$ cat config.mk
export PLATFORM = ihp-sg13g2
export DESIGN_NAME = muldiv_sequencer
export DESIGN_NICKNAME = d
export VERILOG_FILES = /design/src/rtl/muldiv_sequencer.sv
export SDC_FILE = /design/constraint.sdc
export NUM_CORES = 2
export LEC_CHECK = 0
export ABC_AREA = 1
export BUFFER_PORTS_ARGS = -buffer_cell sg13g2_buf_4
export CORE_UTILIZATION = 30
export DETAILED_ROUTE_END_ITERATION = 6
export HOLD_SLACK_MARGIN = 0.03
export PLACE_DENSITY = 0.47
export RECOVER_POWER = 100
export SKIP_LAST_GASP = 1
export SYNTH_ARGS = -nofsm -noshare
export SYNTH_HDL_FRONTEND = slang
export SYNTH_SLANG_ARGS = --single-unit
export TNS_END_PERCENT = 1
$ cat constraint.sdc
create_clock -name clk_i -period 5.25 [get_ports clk_i]
set_input_delay 0.2625 -clock clk_i [delete_from_list [all_inputs] [get_ports clk_i]]
set_output_delay 0.2625 -clock clk_i [all_outputs]
set_load 0.02 [all_outputs]
$ cat src/rtl/muldiv_sequencer.sv
// RV32M multiply/divide sequencer: single-cycle multiply, 32-step restoring divide,
// with a one-cycle fast path for divide-by-zero and signed overflow.
`ifndef REG_LEN
`define REG_LEN 32
`endif

module muldiv_sequencer (
    input  logic                clk_i,
    input  logic                rst_i,
    input  logic                start_i,
    input  logic                flush_i,
    input  logic [2:0]          op_i,
    input  logic [`REG_LEN-1:0] opr_1_i,
    input  logic [`REG_LEN-1:0] opr_2_i,
    output logic                ready_o,
    output logic                busy_o,
    output logic                done_o,
    output logic [`REG_LEN-1:0] result_o
);

    typedef enum logic [1:0] {
        S_IDLE = 2'd0,
        S_MUL  = 2'd1,
        S_DIV  = 2'd2,
        S_DONE = 2'd3
    } state_e;

    state_e      state_q, state_d;
    logic [1:0]  op_q, op_d;
    logic [31:0] opa_q, opa_d;
    logic [31:0] opb_q, opb_d;
    logic [31:0] rem_q, rem_d;
    logic [5:0]  cnt_q, cnt_d;
    logic        q_neg_q, q_neg_d;
    logic        r_neg_q, r_neg_d;
    logic [31:0] result_q, result_d;
    logic        ready_q, ready_d;
    logic        busy_q, busy_d;
    logic        done_q, done_d;

    logic        accept_s;
    logic        div_zero_s;
    logic        div_ovf_s;
    logic        a_neg_s;
    logic        b_neg_s;
    logic [63:0] mul_a_s;
    logic [63:0] mul_b_s;
    logic [63:0] prod_s;
    logic [31:0] mul_res_s;
    logic [32:0] rem_sh_s;
    logic [32:0] diff_s;
    logic        sub_ok_s;
    logic [31:0] q_fin_s;
    logic [31:0] r_fin_s;

    assign accept_s   = start_i & ready_q & ~flush_i;
    assign div_zero_s = (opr_2_i == 32'd0);
    assign div_ovf_s  = ~op_i[0] & (opr_1_i == 32'h8000_0000) & (opr_2_i == 32'hFFFF_FFFF);
    assign a_neg_s    = ~op_i[0] & opr_1_i[31];
    assign b_neg_s    = ~op_i[0] & opr_2_i[31];

    // A 64x64 product of the sign/zero-extended operands has the right low 64 bits for every variant.
    assign mul_a_s   = {{32{(op_q != 2'b11) & opa_q[31]}}, opa_q};
    assign mul_b_s   = {{32{~op_q[1] & opb_q[31]}}, opb_q};
    assign prod_s    = mul_a_s * mul_b_s;
    assign mul_res_s = (op_q == 2'b00) ? prod_s[31:0] : prod_s[63:32];

    // opa_q doubles as the dividend/quotient shift register during a divide.
    assign rem_sh_s = {rem_q, opa_q[31]};
    assign diff_s   = rem_sh_s - {1'b0, opb_q};
    assign sub_ok_s = ~diff_s[32];
    assign q_fin_s  = q_neg_q ? (32'd0 - opa_q) : opa_q;
    assign r_fin_s  = r_neg_q ? (32'd0 - rem_q) : rem_q;

    // Next-state, datapath and registered-output computation.
    always_comb begin
        state_d  = state_q;
        op_d     = op_q;
        opa_d    = opa_q;
        opb_d    = opb_q;
        rem_d    = rem_q;
        cnt_d    = cnt_q;
        q_neg_d  = q_neg_q;
        r_neg_d  = r_neg_q;
        result_d = result_q;
        if (flush_i) begin
            state_d = S_IDLE;
        end else begin
            case (state_q)
                S_IDLE, S_DONE: begin
                    if (accept_s) begin
                        op_d = op_i[1:0];
                        if (!op_i[2]) begin
                            opa_d   = opr_1_i;
                            opb_d   = opr_2_i;
                            state_d = S_MUL;
                        end else if (div_zero_s) begin
                            result_d = op_i[1] ? opr_1_i : 32'hFFFF_FFFF;
                            state_d  = S_DONE;
                        end else if (div_ovf_s) begin
                            result_d = op_i[1] ? 32'h0000_0000 : 32'h8000_0000;
                            state_d  = S_DONE;
                        end else begin
                            opa_d   = a_neg_s ? (32'd0 - opr_1_i) : opr_1_i;
                            opb_d   = b_neg_s ? (32'd0 - opr_2_i) : opr_2_i;
                            rem_d   = 32'd0;
                            cnt_d   = 6'd32;
                            q_neg_d = a_neg_s ^ b_neg_s;
                            r_neg_d = a_neg_s;
                            state_d = S_DIV;
                        end
                    end else begin
                        state_d = S_IDLE;
                    end
                end
                S_MUL: begin
                    result_d = mul_res_s;
                    state_d  = S_DONE;
                end
                S_DIV: begin
                    if (cnt_q == 6'd0) begin
                        result_d = op_q[1] ? r_fin_s : q_fin_s;
                        state_d  = S_DONE;
                    end else begin
                        rem_d = sub_ok_s ? diff_s[31:0] : rem_sh_s[31:0];
                        opa_d = {opa_q[30:0], sub_ok_s};
                        cnt_d = cnt_q - 6'd1;
                    end
                end
                default: begin
                    state_d = S_IDLE;
                end
            endcase
        end
        ready_d = (state_d == S_IDLE) || (state_d == S_DONE);
        busy_d  = (state_d == S_MUL) || (state_d == S_DIV);
        done_d  = (state_d == S_DONE);
    end

    // State and datapath registers.
    always_ff @(posedge clk_i or posedge rst_i) begin
        if (rst_i) begin
            state_q  <= S_IDLE;
            op_q     <= 2'd0;
            opa_q    <= 32'd0;
            opb_q    <= 32'd0;
            rem_q    <= 32'd0;
            cnt_q    <= 6'd0;
            q_neg_q  <= 1'b0;
            r_neg_q  <= 1'b0;
            result_q <= 32'd0;
            ready_q  <= 1'b1;
            busy_q   <= 1'b0;
            done_q   <= 1'b0;
        end else begin
            state_q  <= state_d;
            op_q     <= op_d;
            opa_q    <= opa_d;
            opb_q    <= opb_d;
            rem_q    <= rem_d;
            cnt_q    <= cnt_d;
            q_neg_q  <= q_neg_d;
            r_neg_q  <= r_neg_d;
            result_q <= result_d;
            ready_q  <= ready_d;
            busy_q   <= busy_d;
            done_q   <= done_d;
        end
    end

    assign ready_o  = ready_q;
    assign busy_o   = busy_q;
    assign done_o   = done_q;
    assign result_o = result_q;

endmodule

Yosys cells after proc, flatten, opt, wreduce, memory -nomap -nowiden

Index checks and enable logic that the tools add are counted.

Register bits: 143
Bits in latches: 0
Memory bits (writable): 0
Bits in read-only memories: 0
Bits of input ports: 71
Output and inout bits: 35
Word-level logic and storage cells: 112
Memories: 0

$add $sub $neg: 6
$mul: 1
Divide/modulo/power cells: 0
Magnitude comparators: 0
Eq/ne operators: 20
Shifts and indexed selects: 0
Muxes and demuxes: 43
Bitwise logic cells: 15
Reductions and logical operators: 15

Operators with widths:

| cell                    | number |
|---|---|
| $mux W32                | 27 |
| $pmux W32 S2            | 2 |
| $sub A1 B32 Y32 const A | 4 |
| $pmux W32 S3            | 1 |
| $eq A32 B32 Y1 const B  | 2 |
| $mul A33 B33 Y64        | 1 |
| $sub A33 B32 Y33        | 1 |
| $logic_not A32 Y1       | 1 |
| $mux W6                 | 5 |
| $ne A2 B2 Y1 const B    | 9 |
| $pmux W6 S2             | 1 |
| $reduce_and A6 Y1       | 2 |
| $reduce_and A5 Y1       | 2 |
| $ne A3 B3 Y1 const B    | 3 |
| $and A1 B1 Y1           | 8 |
| $eq A2 B2 Y1 const B    | 4 |
| $mux W2                 | 4 |
| $reduce_and A7 Y1       | 1 |
| $logic_not A2 Y1        | 3 |
| $logic_not A6 Y1        | 1 |
| $not A1 Y1              | 6 |
| $pmux W2 S3             | 1 |
| $sub A6 B1 Y6 const B   | 1 |
| $eq A2 B1 Y1 const B    | 2 |
| 6 further kinds         | 8 |

Longest topological paths before layout

Depth in word-level cells: 11
Mapped depth: 80
Depth with buffers taken out: 75

Worst setup path before layout

Ideal clock, no wire load.

Path kind: flip-flop to flip-flop
From: register opb_q[4]
To: register result_q[31], in the netlist result_o[31]
Library setup time: 0.121 ns
Arrival: 4.515 ns
Data required time: 5.129 ns
Slack: 0.614 ns
Cell stages (with the launch flop): 73
Buffers on the path: 9
Clock period less this slack: 4.636 ns
Cells stage by stage: dfrbpq_1 -> buf_16 -> buf_16 -> nand2_2 -> xnor2_1 -> xnor2_1 -> nand2_1 -> a21oi_2 -> inv_1 -> nand2_2 -> nand3_1 -> buf_8 -> nand2_2 -> nor2_2 -> nand3_1 -> buf_4 -> nand3_1 -> buf_8 -> [... 37 more ...] -> nand2_2 -> nand2_2 -> nand2_2 -> nand2_2 -> nand3_1 -> nand2_2 -> nand2_1 -> nand2_2 -> nand2_2 -> nand2_2 -> nand2_2 -> nand2_2 -> nand2_2 -> nand3_1 -> nand3_1 -> nand2_1 -> nand2_1 -> a21oi_2

Longest elaborated chain between the ends: 3

RTL lines:

| item                   | RTL line | text |
|---|---|---|
| from (decl)            | 31       | `logic [31:0] opb_q, opb_d;` |
| from (signal assigned) | 159      | `opb_q <= opb_d;` |
| $mul A33 B33 Y64       | 65       | `assign prod_s = mul_a_s * mul_b_s;` |
| $mux W32               | 66       | `assign mul_res_s = (op_q == 2'b00) ? prod_s[31:0] : prod_s[63:32];` |
| $pmux W32 S3           | 89       | `case (state_q)` |
| to (signal assigned)   | 164      | `result_q <= result_d;` |
| to (decl)              | 36       | `logic [31:0] result_q, result_d;` |

No other way between the ends.
A chain may end at the register's enable or synchronous reset.

Final worst setup path

From: register opa_q[1]
To: register result_q[20], in the netlist result_o[20]

Longest elaborated chain between the ends: 5
Elaborated cells on any way between the ends: 7
Classes of those cells: 1 x add/sub; 1 x mul; 5 x mux

RTL lines:

| item                                                     | RTL line | text |
|---|---|---|
| from (decl)                                              | 30       | `logic [31:0] opa_q, opa_d;` |
| from (signal assigned)                                   | 158      | `opa_q <= opa_d;` |
| branches (longest 4 deep; another with $mul A33 B33 Y64) | --       |  |
| $pmux W32 S3 *                                           | 89       |  |

Mark *: on every way between the ends. The select of a mux whose other input is x is not followed.

==> impl_metrics.yaml <==
critical_path:
  crit_family: "buffers and inverters"
  path_depth: 57
  worst-path-buf-inv: 33
  cpMaxStageDelayCell: "xnor2_1"
  cpMostUsedCell: "buf_1"
  end_kind: "flip-flop"
  rr_endpoint: "result_o[20]"
  path_max_fanout: 7
  cp.arrival_ps: 5750
  worstSetupPathType: "reg2reg"
  reg2reg_depth: 57
  slowest_delay_ps: 290
  r2r_setup_slack_ps: -330
  cp.required_ps: 5410
  start_kind: "flip-flop"
  reg2reg_from: "opa_q[1]"
route:
  viasPerCell: 5.34
  ant_nets: 0
  drt-initial-drc-count: 3593
  dr_wl_metal4_mm: 15.7
  wl_per_cell_um: 25.2
  drt-metal2-wl_mm: 149
  first_pass_iters: 5
  drt_wl_total_mm: 319
  vias: 67600
  post-route-drc-count: 0
  wl_metal3_mm: 154
sta:
  fin_crit_ps: 5580
  hold_viol: 0
  finalSetupViolCount: 24
  tns_ps: -4790
  slew_viol_final: 0
  hold_slack_ps: 171
  max_freq_mhz: 179
  fin_skew_ps: 65.7
  slew_headroom: 0.656
  tightest_slew_ps: 864
  final.setup.worst_slack_ps: -334
  period_share: 1.06
  fanout_violations: 1
  rsz0062_at_grt: "yes"
min_path:
  hp-start: "opr_2_i[0]"
  hp-class: "in2reg"
  worstHoldEndpoint: "opb_q[0]"
  timing.hold.worst_path_depth: 3
synth:
  synth-compound-area-share: 0.168
  syn_nets: 9749
  ys_types: 39
  synth_comb_area_leader: "simple AND/OR/NAND/NOR gates"
  muxShareOfSynthArea: 0.000180
  yosysSeqAreaShare: 0.0694
  syn_area_um2: 101000
  ys_seq_elements: 143
  synth-xor-area-share: 0.312
  syn_area_per_cell_um2: 10.4
  yosys_warnings: 1
  postSynthCellCount: 9678
  synth-simple-area-share: 0.328
cells_and_area:
  stdcell_count: 12700
  drive_above_1_share: 0.0734
  nFillCells: 23000
  nets: 12700
  syn2layout_area_growth_pct: 26.0
cts:
  clock_latency_ps: 360
  clk_pin_slew_ps: 30
  cts-root-buf: "buf_16"
  clock_sinks: 143
  cts_max_level: 5
  cts.path.max_buffers: 3
  cts_tree: "done"
  cts_inserted_buffers: 49
floorplan:
  taps: 0
  core_area_um2: 335000
  die_h_um: 615
  die_w_um: 615
  placementRows: 153
  die-area_um2: 379000
  start_util: 0.301
  io_pins: 106
placement:
  dp_slack_ps: -280
  gp_congestion: 0.526
  dp.cells: 12400
  io_buffers: 105
  dp_hpwl_mm: 281
flow_run:
  max_cap_violations: 0
grt:
  overflow: 0
  antenna_found_initial: 2
  grt_max_degree: 17
  grt_pass1_vias: 65300
  grt_pass1_wl_mm: 467
  track_usage: 0.106
outcome:
  outcome: "finished, violations left"
  violations: "max-fanout violations, negative setup slack"
-- cells in the mapped netlist --
| cell | instances | area (um2) |
|---|---|---|
| nor3_2 | 2 | 32.7 |
| and3_1 | 3 | 38.1 |
| dlygate4sd1_1 | 1 | 14.5 |
| a21oi_1 | 714 | 6480 |
| nor4_1 | 3 | 32.7 |
| nand2_2 | 212 | 2310 |
| nor2b_2 | 2 | 25.4 |
| buf_1 | 175 | 1270 |
| and2_2 | 1 | 10.9 |
| xnor2_1 | 888 | 12900 |
| buf_4 | 86 | 1250 |
| a21oi_2 | 18 | 261 |
| mux2_1 | 1 | 18.1 |
| nor2b_1 | 146 | 1320 |
| inv_2 | 23 | 167 |
| nand2b_2 | 12 | 174 |
| a22oi_1 | 87 | 944 |
| buf_8 | 63 | 1490 |
| o21ai_1 | 552 | 5010 |
| nor2_1 | 764 | 5540 |
| inv_1 | 1023 | 5570 |
| buf_2 | 179 | 1620 |
| nand4_1 | 15 | 163 |
| dlygate4sd2_1 | 1 | 14.5 |
| buf_16 | 21 | 953 |
| nand3b_1 | 42 | 533 |
| a221oi_1 | 56 | 813 |
| nand2_1 | 1816 | 13200 |
| or2_2 | 2 | 21.8 |
| dfrbpq_1 | 143 | 7010 |
| or2_1 | 18 | 163 |
| nand3_1 | 322 | 2920 |
| xor2_1 | 1280 | 18600 |
| nor3_1 | 34 | 308 |
| inv_4 | 2 | 21.8 |
| a21o_1 | 273 | 3470 |
| nor2_2 | 29 | 316 |
| and2_1 | 347 | 3150 |
| nand2b_1 | 322 | 2920 |
-- worst max-delay path by stage --
stage	start	endpoint
2_1_floorplan	opb_q[4]	result_o[31]
3_3_place_gp	opb_q[8]	result_o[28]
3_5_place_dp	opa_q[1]	result_o[28]
4_1_cts	opa_q[4]	result_o[28]
5_1_grt	opa_q[4]	result_o[28]
6_report	opa_q[1]	result_o[20]
-- metrics by stage --
stage	utilization	cell area, um2
after floorplan	-	101000
after global placement	0.368	123000
after detailed placement	0.368	123000
after CTS	0.378	127000
after global routing	0.380	127000
final	0.380	127000
-- sequential cells by signal (all words and copies together), names as in the netlist --
register and cells:
cnt_q 6, busy_o 1, rem_q 32, result_o 32
op_q 2, r_neg_q 1, ready_o 1, opa_q 32
opb_q 32, state_q 2, done_o 1, q_neg_q 1
-- worst min-delay path: stages --
cell	delay [ps]
buf_4	60
inv_1	50
o21ai_1	70
-- final cells by class --
cell class	count	area [um2]	share of cell area
repair buffers	3446	30500	0.239
inverters	1048	5760	0.0452
flip-flops and latches	143	7020	0.0551
clock inverters	15	81.6	0.000641
clock buffers	49	2220	0.0175
diodes	2	10.9	0.0000855
multi-input cells	7961	81700	0.642
-- repair_timing --
item,4_1_cts,5_1_grt
setup buffers,109,58
pin swaps,50,99
endpoints found under the setup margin,25,60
hold buffers,18,8
gates resized for setup,22,41
endpoints found under the hold margin,15,8
gates cloned,0,0
-- placed cells by master (no fill, tap or decap), drive strengths merged --
master       synthesis  routed
a22oi               87      87
and3                 3       3
nand3b              42      42
o21ai              552     552
a221oi              56      56
nor3                36      36
nor2b              148     148
nand2             2028    2028
dfrbpq             143     143
and2               348     348
nor2               793     793
dlygate4sd2          1       1
a21o               273     273
buf                524    3468
nand4               15      15
mux2                 1       1
xnor2              888     888
nand2b             334     334
or2                 20      20
nand3              322     322
xor2              1280    1280
nor4                 3       3
a21oi              732     732
antennanp            0       2
inv               1048    1063
dlygate4sd3          0      26
-- metal layers --
layer   track usage  vias to the layer above  share of wire
Metal5            0                        -         0.0010
Metal4      0.00411                       34          0.049
Metal3        0.190                     1888           0.48
Metal2        0.233                    29600           0.47
Metal1            -                    36100              -
-- logic make-up (layout without fill, tap and decap cells) --
group                     Yosys count  count (layout)
buffers and inverters            1574            4558
muxes                               1               1
other                               0               2
DFF                               143             143
and+or+nand+nor                  4092            4092
AOI/OAI and AO/OA                1700            1700
xor gates and xnor gates         2168            2168
Power is left out: the tool's default activity adds up to more than one toggle a clock period on the data nets, which glitch-free logic cannot reach.
